File: src/rtl/dff_pipe_array_pkg.sv
// Shared sizing helpers for pipeline blocks, so sibling blocks derive their
// tap-index and occupancy-count widths the same way.
package dff_pipe_array_pkg;

   // Ceiling log2 that can be evaluated at elaboration time; clog2(1) = 0.
   function automatic int unsigned clog2(input int unsigned v);
      int unsigned r;
      r = 0;
      for (int unsigned i = 0; i < 32; i++) begin
         if ((64'd1 << i) < 64'(v)) r = i + 1;
      end
      return r;
   endfunction

   // Stage-index width; at least one bit, even when DEPTH = 1.
   function automatic int unsigned tap_w(input int unsigned depth);
      return (depth > 1) ? clog2(depth) : 1;
   endfunction

   // Width of a count that ranges over 0..depth.
   function automatic int unsigned cnt_w(input int unsigned depth);
      return clog2(depth + 1);
   endfunction

endpackage

File: src/rtl/dff_en_r.sv
// WIDTH-bit register with load enable and asynchronous active-high reset.
//   clk : rising-edge clock
//   rst : asynchronous reset, loads RESET_VAL
//   en  : load d at the edge when 1
//   d/q : data in / registered data out
module dff_en_r #(
   parameter int unsigned           WIDTH     = 8,
   parameter logic [WIDTH-1:0]      RESET_VAL = '0
) (
   input  logic             clk,
   input  logic             rst,
   input  logic             en,
   input  logic [WIDTH-1:0] d,
   output logic [WIDTH-1:0] q
);

   always_ff @(posedge clk or posedge rst) begin
      if (rst)     q <= RESET_VAL;
      else if (en) q <= d;
   end

endmodule

File: src/rtl/dff_pipe_array.sv
// WIDTH-lane, DEPTH-stage registered delay line with per-stage valid bits,
// stall enable, valid-only flush, registered occupancy and a tap read port.
//   clk, rst          : clock, asynchronous active-high reset
//   en                : advance the line; 0 holds every stage
//   flush             : clear all valid bits at the next edge (data untouched)
//   in_valid, d       : stage-0 input
//   q, out_valid      : last stage data and valid (no extra output register)
//   tap_sel           : stage index for the tap read
//   tap_q, tap_valid  : data/valid of stage tap_sel (combinational)
//   occupancy         : number of valid stages (registered)
module dff_pipe_array
   import dff_pipe_array_pkg::*;
#(
   parameter int unsigned      WIDTH     = 8,
   parameter int unsigned      DEPTH     = 4,
   parameter logic [WIDTH-1:0] RESET_VAL = '0,
   localparam int unsigned     TAP_W     = tap_w(DEPTH),
   localparam int unsigned     CNT_W     = cnt_w(DEPTH)
) (
   input  logic             clk,
   input  logic             rst,
   input  logic             en,
   input  logic             flush,
   input  logic             in_valid,
   input  logic [WIDTH-1:0] d,
   output logic [WIDTH-1:0] q,
   output logic             out_valid,
   input  logic [TAP_W-1:0] tap_sel,
   output logic [WIDTH-1:0] tap_q,
   output logic             tap_valid,
   output logic [CNT_W-1:0] occupancy
);

   logic [WIDTH-1:0] stage_q [DEPTH];
   logic [DEPTH-1:0] valid_q, valid_d;
   logic [CNT_W-1:0] occ_q, occ_d;
   logic             adv_c;

   // Data only moves on an enabled, non-flush edge.
   assign adv_c = en & ~flush;

   // Data stages; bubbles shift along with their data.
   for (genvar k = 0; k < DEPTH; k++) begin : stage
      logic [WIDTH-1:0] stage_in;
      if (k == 0) begin : g_head
         assign stage_in = d;
      end else begin : g_body
         assign stage_in = stage_q[k-1];
      end
      dff_en_r #(
         .WIDTH     (WIDTH),
         .RESET_VAL (RESET_VAL)
      ) u_reg (
         .clk (clk),
         .rst (rst),
         .en  (adv_c),
         .d   (stage_in),
         .q   (stage_q[k])
      );
   end

   // Valid shift and incremental occupancy; flush wins over advance.
   always_comb begin
      valid_d = valid_q;
      occ_d   = occ_q;
      if (flush) begin
         valid_d = '0;
         occ_d   = '0;
      end else if (en) begin
         valid_d[0] = in_valid;
         for (int k = 1; k < DEPTH; k++) valid_d[k] = valid_q[k-1];
         // One bit of headroom so the add/subtract never wraps mid-way.
         occ_d = CNT_W'({1'b0, occ_q} + (CNT_W+1)'(in_valid)
                        - (CNT_W+1)'(valid_q[DEPTH-1]));
      end
   end

   always_ff @(posedge clk or posedge rst) begin
      if (rst) begin
         valid_q <= '0;
         occ_q   <= '0;
      end else begin
         valid_q <= valid_d;
         occ_q   <= occ_d;
      end
   end

   // Tap read; indices past the last stage return the reset value, invalid.
   always_comb begin
      tap_q     = RESET_VAL;
      tap_valid = 1'b0;
      for (int k = 0; k < DEPTH; k++) begin
         if (tap_sel == TAP_W'(k)) begin
            tap_q     = stage_q[k];
            tap_valid = valid_q[k];
         end
      end
   end

   assign q         = stage_q[DEPTH-1];
   assign out_valid = valid_q[DEPTH-1];
   assign occupancy = occ_q;

endmodule

File: config.mk
export PLATFORM = ihp-sg13g2
export DESIGN_NAME = dff_pipe_array
export DESIGN_NICKNAME = d
export VERILOG_FILES = /design/src/rtl/dff_pipe_array_pkg.sv /design/src/rtl/dff_en_r.sv /design/src/rtl/dff_pipe_array.sv
export SDC_FILE = /design/constraint.sdc
export NUM_CORES = 1
export LEC_CHECK = 0
export BUFFER_PORTS_ARGS = -buffer_cell sg13g2_buf_2
export CAP_MARGIN = 20
export CORE_MARGIN = 20
export CORE_UTILIZATION = 55
export CTS_CLUSTER_DIAMETER = 80
export DETAILED_ROUTE_END_ITERATION = 12
export GPL_TIMING_DRIVEN = 0
export PLACE_DENSITY_LB_ADDON = 0.15
export SLEW_MARGIN = 20
export SYNTH_ARGS = -nofsm -noshare
export SYNTH_HDL_FRONTEND = slang
export SYNTH_SLANG_ARGS = --single-unit
File: constraint.sdc
create_clock -name clk -period 2.33 [get_ports clk]
set_input_delay 0.3495 -clock clk [delete_from_list [all_inputs] [get_ports clk]]
set_output_delay 0.3495 -clock clk [all_outputs]
set_load 0.05 [all_outputs]
==> reports/results.txt, run 1 <==
status = completed
number of buffer cells added on primary ports = 32
Max clock buf depth = 2
netlist area before placement = 0.003268 mm²
pin count of the biggest net entering global routing = 9
CTS H-Tree Depth = 3
Max Fclk = 621.3 MHz
wire length of the first global-routing pass = 8359 µm
DRC violations left = 0
commonest cells in the synthesized netlist = sg13g2_dfrbpq_1, sg13g2_mux2_1, sg13g2_mux4_1, sg13g2_nand2_1, sg13g2_a21oi_1
Final nets = 187
height of the chip = 117.1 µm
final instance area = 0.003781 mm²
shortest period the worst path allows = 1.610 ns
GRT busiest layer = Metal2
Worst-Margin Slew = 0.4353 ns
weighted congestion at the end of routability-driven global placement = 0.5013
count of cell types in the netlist = 19
relative max-transition margin = 82.64%
top fanout value on the critical path = 8
min-delay worst type = in -> reg
# Max-Cap Violations = 0
vias per std cell = 6.298
routed vias = 1077
Worst-Skew Late Latency = 0.22 ns
yosys synthesis warning count = 1
total area of sequential cells = 0.001911 mm²
synthesis-stage register bit count = 39
dominant combinational cell family by area after synthesis = multiplexers
Metal3 Track Usage GR = 8.745%
total die area = 0.01371 mm²
Area growth syn-to-layout = 15.71%
DR WL/cell = 31.21 µm
fill count = 226
Final period util = 69.08%
synthesized instance count = 117
grt total ovfl = 0
global-route Metal2 utilization = 14.60%
CP Capture Type = output pin
area fraction in and, or, nand and nor cells after synthesis = 4.498%
most frequent cell after synthesis = sg13g2_dfrbpq_1
Min Hold Slack = 0.2365 ns
complex-gate fraction of the synthesized area = 2.275%
Metal2 wire length = 2991 µm
number of buffers created by CTS = 9
data required time at the worst endpoint = 1.98 ns
fraction of layout instances using a drive strength above 1 = 29.82%
count of boundary I/O pins = 36
clock sink total = 39
synthesized area per cell = 27.93 µm²
post-detailed-routing wire length = 5337 µm
total nets after synthesis = 132
cell type with the largest total area after synthesis = sg13g2_dfrbpq_1
number of setup violations in the final report = 0
detailed-router iteration count before antenna repair = 4
Clk Tree Root Cell = sg13g2_buf_4
fraction of the yosys area taken by sequential cells = 58.47%
footprint of the multi-input gates = 0.001199 mm²
die width = 117.1 µm
data arrival time of the worst path = 1.26 ns
Post-Route Skew = 0.004506 ns
Clock Pin Slew Worst Setup and Hold Paths = 0.04 ns
post-synthesis xor/xnor area fraction = 0.4442%
PwrDens = 506.5 mW/mm²
Metal4 demand-to-capacity share in global routing = 0%
Iteration-0 DRC Markers = 24
leakage power figure = 140.0 nW
Final Hold Viols = 0
most instantiated flip-flop cell in the synthesis netlist = sg13g2_dfrbpq_1
final HPWL from detailed placement = 4116 µm
max-fanout violation count = 0
area share of the largest cell type after synthesis = 58.47%
postcts setup bufs = 0
Max rail drop VDD = 2.970 mV
All-Layer GR Usage = 5.649%
leading post-synthesis cells by cell area = sg13g2_dfrbpq_1, sg13g2_mux2_1, sg13g2_mux4_1
sum of Metal3 wire segment lengths after detailed routing = 2304 µm
Worst Setup Start Kind = primary input
placed instance area = 0.003645 mm²
well tap count = 0
hold_buf cts = 0
post-cts sizing count = 0
Core Area = 0.005516 mm²
number of diodes added for antenna fixing = 0
Starting Density = 59.24%
share of the core filled with cells = 68.55%
antenna violations before repair = 0
via count of the first global-routing pass = 1214
count of standard-cell rows = 19
clock tree from TritonCTS = built
antenna violation net count after detailed routing = 0
accumulated negative setup slack = 0 ns
Crit Path Category = in -> out
unrepaired setup endpoints after global routing = no
share of synthesized area spent on multiplexers = 29.48%
Final Total Pwr = 1.915 mW
routed length on Metal4 = 42 µm
Final Max Slew Viols = 0
-- logic make-up after synthesis --
logic type	Yosys count
buf+inv	8
compound gates	8
xor+xnor	1
simple gates	18
mux	43
flops	39
-- registers in the layout, summed over array words and instances (netlist names) --
register and flops:
valid_q 4, occupancy 3, stage.u_reg.q 32
-- path summary, 6_finish.rpt --
check                      slack (ns)                   to       start  cells past startpoint
setup / recovery                 0.72             tap_q[6]  tap_sel[0]                      4
hold reg to reg                  0.32           valid_q[3]  valid_q[2]                      2
setup reg to reg                 1.49         occupancy[1]  valid_q[3]                      4
min in group asynchronous        0.50  stage[3].u_reg.q[1]         rst                      3
hold / removal                   0.24         occupancy[2]       flush                      2
max in group asynchronous        1.48           valid_q[1]         rst                      4
-- critical path: stages --
cell           delay, ns
sg13g2_buf_2        0.07
sg13g2_buf_1        0.36
sg13g2_mux4_1       0.34
sg13g2_buf_2        0.15
-- cell usage in the layout (no fill, tap or decap), drive strengths merged --
cell type	Yosys	routed
nand2	9	9
or3	1	1
o21ai	2	2
xor2	1	1
dfrbpq	39	39
a22oi	1	1
nor2b	3	3
mux4	9	9
buf	6	59
mux2	34	34
inv	2	3
and2	1	1
a21oi	5	5
nor2	4	4
-- per-layer routing --
metal | vias to the layer above | share of wire, %
Metal1 | 575 | -
Metal2 | 496 | 56
Metal3 | 6 | 43
Metal4 | 0 | 0.79
Metal5 | - | 0
-- metrics by stage --
| stage | setup slack (ns) | std cells |
|---|---|---|
| final | 0.7204 | 171 |
| after global routing | 0.6826 | 171 |
| after CTS | 0.7072 | 171 |
| after detailed placement | 0.7000 | 161 |
| after global placement | 0.8210 | 149 |
| after floorplan | 1.055 | 117 |
-- layout make-up --
| cell class | count | area share, % |
|---|---|---|
| flip-flops and latches | 39 | 50.53 |
| multi-input cells | 70 | 31.72 |
| repair buffers | 44 | 9.981 |
| plain buffers | 6 | 3.551 |
| clock buffers | 9 | 3.455 |
| inverters | 2 | 0.6238 |
| clock inverters | 1 | 0.1440 |
-- where the power goes --
part	internal [mW]	total, mW	switching, mW
Combinational	0.192	0.449	0.257
Clock	0.143	0.285	0.142
Sequential	1.11	1.18	0.0756
Note: power is estimated with default switching activity, not from simulation.
==> run 2: changes to the inputs <==
CORE_UTILIZATION = 49   (was 55)
clock period = 1.36 ns   (was 2.33 ns; I/O delays follow)
==> reports/results.txt, run 2 (synthesized netlist as in run 1, its figures left out) <==
Clk Tree Root Cell = sg13g2_buf_4 (unchanged)
worst r2r src = valid_q[3] (unchanged)
Final nets = 187 (unchanged)
number of buffer cells added on primary ports = 32 (unchanged)
largest register by flop count = stage.u_reg.q (unchanged)
grt total ovfl = 0 (unchanged)
total die area = 0.01480 mm² (was 0.01371 mm²)
Core Area = 0.006133 mm² (was 0.005516 mm²)
Iteration-0 DRC Markers = 44 (was 24)
slack of the worst reg-to-reg path = 0.51 ns (was 1.49 ns)
count of boundary I/O pins = 36 (unchanged)
leakage power figure = 173.2 nW (was 140.0 nW)
worst r2r dst = occupancy[2] (was occupancy[1])
biggest cell delay along the critical path = 0.35 ns (was 0.36 ns)
capturing instance or port of the critical path = tap_q[0] (was tap_q[6])
status = completed (unchanged)
hold_buf cts = 0 (unchanged)
postcts setup bufs = 0 (unchanged)
well tap count = 0 (unchanged)
All-Layer GR Usage = 5.387% (was 5.649%)
vias per std cell = 6.485 (was 6.298)
Sw Share = 24.84% (was 24.79%)
total placed cells including tap cells = 161 (unchanged)
Final Total Pwr = 3.283 mW (was 1.915 mW)
top fanout value on the critical path = 8 (unchanged)
Final period util = 96.70%
flip-flop count of the largest register after layout = 32 (unchanged)
CP Capture Type = output pin (unchanged)
unrepaired setup endpoints after global routing = no (unchanged)
DRC violations left = 0 (unchanged)
dominant cell type by count on the critical path = sg13g2_buf_2 (unchanged)
Max rail drop VDD = 5.945 mV (was 2.970 mV)
die width = 121.7 µm (was 117.1 µm)
clock tree from TritonCTS = built (unchanged)
Final Hold Viols = 0 (unchanged)
count of cells along the worst register-to-register path = 4 (unchanged)
post-detailed-routing wire length = 5448 µm (was 5337 µm)
Max Fclk = 760.4 MHz
number of buffers created by CTS = 9 (unchanged)
worst path buffer plus inverter count = 3 (unchanged)
number of diodes added for antenna fixing = 0 (unchanged)
Psw = 0.8156 mW (was 0.4746 mW)
Max clock buf depth = 2 (unchanged)
cell count along the critical path = 4 (unchanged)
fraction of power consumed by sequential logic = 61.5% (was 61.7%)
antenna violations before repair = 0 (unchanged)
height of the chip = 121.7 µm (was 117.1 µm)
worst slack at placement = 0.03596 ns (was 0.7000 ns)
cell chain of the critical path = buf_2 -> buf_1 -> mux4_1 -> buf_2 (unchanged)
final HPWL from detailed placement = 4153 µm (was 4116 µm)
PwrDens = 868.3 mW/mm² (was 506.5 mW/mm²)
fraction of layout instances using a drive strength above 1 = 29.82% (unchanged)
Final Worst Setup Slack = 0.04493 ns (was 0.7204 ns)
Internal Pwr Total = 2.467 mW (was 1.440 mW)
Post-Route Skew = 0.003560 ns (was 0.004506 ns)
post-cts sizing count = 0 (unchanged)
CTS H-Tree Depth = 3 (unchanged)
# Max-Cap Violations = 0 (unchanged)
Worst-Margin Slew = 0.4200 ns (was 0.4353 ns)
fraction of power consumed by the clock network = 15.0% (was 14.9%)
antenna violation net count after detailed routing = 0 (unchanged)
pin count of the biggest net entering global routing = 9 (unchanged)
final std cells w/o fill = 171 (unchanged)
shortest period the worst path allows = 1.315 ns
Worst Setup Start Kind = primary input (unchanged)
accumulated negative setup slack = 0 ns (unchanged)
count of standard-cell rows = 20 (was 19)
detailed-router iteration count before antenna repair = 3 (was 4)
gate family responsible for the most delay along the worst path = buffers and inverters (unchanged)
worst setup path start = tap_sel[0] (unchanged)
min-delay worst type = in -> reg (unchanged)
weighted congestion at the end of routability-driven global placement = 0.4892 (was 0.5013)
Crit Path Category = in -> out (unchanged)
routed vias = 1109 (was 1077)
Worst-Skew Late Latency = 0.22 ns (about the same)
commonest cells after routing, fill and taps aside = sg13g2_dfrbpq_1, sg13g2_buf_2, sg13g2_mux2_1, sg13g2_buf_1 (unchanged)
number of setup violations in the final report = 0 (unchanged)
Starting Density = 53.28% (was 59.24%)
max-fanout violation count = 0 (unchanged)
via count of the first global-routing pass = 1214 (unchanged)
data required time at the worst endpoint = 1.16 ns (was 1.98 ns)
Clock Pin Slew Worst Setup and Hold Paths = 0.04 ns (about the same)
DR WL/cell = 31.86 µm (was 31.21 µm)
clock sink total = 39 (unchanged)
Area growth syn-to-layout = 15.71% (unchanged)
relative max-transition margin = 83.25% (was 82.64%)
most common cell after layout, fill and taps aside = sg13g2_dfrbpq_1 (unchanged)
Final Max Slew Viols = 0 (unchanged)
wire length of the first global-routing pass = 8258 µm (was 8359 µm)
data arrival time of the worst path = 1.11 ns (was 1.26 ns)
Slowest cell on crit path = sg13g2_buf_1 (unchanged)
Comb pwr share = 23.4% (about the same)
==> run 2: power groups by stage <==
| stage | Sequential [mW] | Combinational [mW] | Clock [mW] |
|---|---|---|---|
| 5_1_grt | 2.05 | 0.811 | 0.548 |
| 6_report | 2.02 | 0.769 | 0.493 |
| 3_5_place_dp | 2.04 | 0.778 | 0 |
| 3_3_place_gp | 2.03 | 0.760 | 0 |
| 2_1_floorplan | 2.17 | 0.413 | 0 |
| 4_1_cts | 2.02 | 0.783 | 0.504 |
==> run 2: worst min path at each step <==
stage | start | to | slack (ns) | depth (start not counted)
final | flush | occupancy[2] | 0.09 | 2
after global routing | flush | occupancy[2] | 0.07 | 2
after CTS | flush | occupancy[2] | 0.08 | 2
after detailed placement | occupancy[2] | occupancy[2] | 0.30 | 2
after global placement | valid_q[1] | valid_q[2] | 0.29 | 2
after floorplan | valid_q[0] | valid_q[1] | 0.28 | 2
==> run 2: routing by layer <==
layer | track usage [%] | part of all wire [%] | wire length (µm) | vias to the layer above
Metal1 | - | - | - | 574
Metal4 | 0 | 0.037 | 2 | 0
Metal2 | 13.48 | 52 | 2852 | 533
Metal5 | 0 | 0 | 0 | -
Metal3 | 8.642 | 48 | 2593 | 2
==> run 2: per-stage QoR <==
| step | instance area, µm² | utilization [%] | hold WS [ns] |
|---|---|---|---|
| global route | 3781 | 61.66 | 0.06544 |
| CTS | 3781 | 61.66 | 0.08133 |
| finish | 3781 | 61.66 | 0.08565 |
| detailed placement | 3645 | 59.44 | 0.3034 |
| floorplan | 3268 | - | 0.2758 |
| global placement | 3558 | 58.02 | 0.2857 |
==> run 2: final cells by class <==
cell class	instances	area, µm²
inverter	2	23.59
buffer	6	134.3
clock buffer	9	130.6
clock inverter	1	5.443
multi-input combinational	70	1199
sequential	39	1911
timing repair buffer	44	377.4
fill	303	2351
==> run 2: worst reg2reg max path, delay by kind of cell, from the launching register on <==
kind	cells	stage delay [ns]
AOI/OAI and AO/OA	2	0.17
DFF	1	0.22
and+or+nand+nor	2	0.33
==> run 3: changes to the inputs <==
RECOVER_POWER = 25   (was default)
==> reports/results.txt, run 3 (synthesized netlist as in run 1, its figures left out) <==
status = completed (unchanged)
Iteration-0 DRC Markers = 43 (was 44)
total area of sequential cells = 0.001911 mm² (unchanged)
relative max-transition margin = 83.25% (unchanged)
number of setup violations in the final report = 0 (unchanged)
Sw Share = 24.87% (was 24.84%)
total die area = 0.01480 mm² (unchanged)
number of diodes added for antenna fixing = 0 (unchanged)
Post-Route Skew = 0.003572 ns (was 0.003560 ns)
detailed-router iteration count before antenna repair = 3 (unchanged)
PwrDens = 876.6 mW/mm² (was 868.3 mW/mm²)
Core Area = 0.006133 mm² (unchanged)
DRC violations left = 0 (unchanged)
footprint of the multi-input gates = 0.001196 mm² (was 0.001199 mm²)
Final Total Pwr = 3.278 mW (was 3.283 mW)
final HPWL from detailed placement = 4153 µm (unchanged)
weighted congestion at the end of routability-driven global placement = 0.4892 (unchanged)
number of buffers created by CTS = 9 (unchanged)
Final Hold Viols = 0 (unchanged)
antenna violations before repair = 0 (unchanged)
via count of the first global-routing pass = 1214 (unchanged)
Starting Density = 53.28% (unchanged)
leakage power figure = 174.6 nW (was 173.2 nW)
CTS H-Tree Depth = 3 (unchanged)
Psw = 0.8152 mW (was 0.8156 mW)
Metal2 wire length = 2852 µm (unchanged)
All-Layer GR Usage = 5.387% (unchanged)
accumulated negative setup slack = 0 ns (unchanged)
height of the chip = 121.7 µm (unchanged)
Final period util = 96.70% (unchanged)
flip-flop count of the largest register after layout = 32 (unchanged)
wire length of the first global-routing pass = 8258 µm (unchanged)
CP Capture Type = output pin (unchanged)
Area growth syn-to-layout = 14.44% (was 15.71%)
antenna violation net count after detailed routing = 0 (unchanged)
clock tree from TritonCTS = built (unchanged)
Final Max Slew Viols = 0 (unchanged)
count of standard-cell rows = 20 (unchanged)
share of the core filled with cells = 60.98% (was 61.66%)
Max rail drop VDD = 5.945 mV (about the same)
data arrival time of the worst path = 1.11 ns (about the same)
postcts setup bufs = 0 (unchanged)
clock sink total = 39 (unchanged)
fraction of layout instances using a drive strength above 1 = 28.65% (was 29.82%)
post-detailed-routing wire length = 5445 µm (was 5448 µm)
Internal Pwr Total = 2.463 mW (was 2.467 mW)
max-fanout violation count = 0 (unchanged)
largest register by flop count = stage.u_reg.q (unchanged)
sum of Metal3 wire segment lengths after detailed routing = 2591 µm (was 2593 µm)
Clk Tree Root Cell = sg13g2_buf_4 (unchanged)
well tap count = 0 (unchanged)
number of buffer cells added on primary ports = 32 (unchanged)
# Max-Cap Violations = 0 (unchanged)
most common cell after layout, fill and taps aside = sg13g2_dfrbpq_1 (unchanged)
fraction of power consumed by the clock network = 15.0% (about the same)
Max Fclk = 760.4 MHz (unchanged)
data required time at the worst endpoint = 1.16 ns (about the same)
count of boundary I/O pins = 36 (unchanged)
start point of the worst min-delay path = flush (unchanged)
Worst-Skew Late Latency = 0.22 ns (about the same)
hold_buf cts = 0 (unchanged)
Worst-Margin Slew = 0.4200 ns (unchanged)
routed length on Metal4 = 2 µm (unchanged)
grt total ovfl = 0 (unchanged)
worst r2r src = valid_q[3] (unchanged)
unrepaired setup endpoints after global routing = no (unchanged)
Final nets = 187 (unchanged)
Crit Path Category = in -> out (unchanged)
top fanout value on the critical path = 8 (unchanged)
Min Hold Slack = 0.1208 ns (was 0.08565 ns)
min-delay worst type = in -> reg (unchanged)
post-cts sizing count = 0 (unchanged)
commonest cells after routing, fill and taps aside = sg13g2_dfrbpq_1, sg13g2_buf_2, sg13g2_mux2_1, sg13g2_buf_1 (unchanged)
fraction of power consumed by sequential logic = 61.6% (was 61.5%)
Clock Pin Slew Worst Setup and Hold Paths = 0.04 ns (about the same)
Worst Setup Start Kind = primary input (unchanged)
Max clock buf depth = 2 (unchanged)
vias per std cell = 6.485 (unchanged)
shortest period the worst path allows = 1.315 ns (unchanged)
die width = 121.7 µm (unchanged)
worst setup path start = tap_sel[0] (unchanged)
DR WL/cell = 31.84 µm (was 31.86 µm)
routed vias = 1109 (unchanged)
fill count = 306 (was 303)
Comb pwr share = 23.3% (was 23.4%)
pin count of the biggest net entering global routing = 9 (unchanged)
run 3: changes by cell type in the layout (fill, tap and decap cells not counted):
cell           delta
sg13g2_buf_1      +1
sg13g2_buf_16     -1
sg13g2_nor2_2     -1
sg13g2_nor2_1     +1
run 3: power by group through the flow:
stage	registers, mW	logic (mW)	clock network [mW]
detailed placement	2.04	0.778	0
CTS	2.02	0.783	0.504
global route	2.05	0.806	0.548
floorplan	2.17	0.413	0
global placement	2.03	0.760	0
finish	2.02	0.764	0.493
run 3: critical path, stage by stage:
cell           delay [ns]
sg13g2_buf_2         0.08
sg13g2_buf_1         0.35
sg13g2_mux4_1        0.33
sg13g2_buf_2         0.15
run 3: stage by stage:
step | instances | worst slack [ns] | cell area (µm²)
CTS | 171 | 0.04170 | 3781
global placement | 149 | -0.008499 | 3558
detailed placement | 161 | 0.03596 | 3645
finish | 171 | 0.04493 | 3739
floorplan | 117 | 0.2695 | 3268
global route | 171 | 0.01194 | 3739
run 3: cell type report:
type,count,area share [%]
flip-flops and latches,39,51.09
multi-input cells,70,31.97
inverters,2,0.6308
plain buffers,6,2.572
clock buffers,9,3.493
clock inverters,1,0.1456
repair buffers,44,10.09
run 3: worst paths after layout:
check                                            to  slack, ns  cells after the start
worst max-delay path                       tap_q[0]       0.04                      4
min in group asynchronous                valid_q[3]       0.37                      3
worst min register to register         occupancy[2]       0.32                      2
worst max register to register         occupancy[2]       0.51                      4
max in group asynchronous       stage[0].u_reg.q[6]       0.61                      4
worst min-delay path                   occupancy[2]       0.12                      2
run 3: routing by layer:
layer / up-vias / GRT usage (%) / share of wire [%]
Metal2: 533 / 13.48 / 52
Metal1: 574 / - / -
Metal4: 0 / 0 / 0.037
Metal5: - / 0 / 0
Metal3: 2 / 8.642 / 48
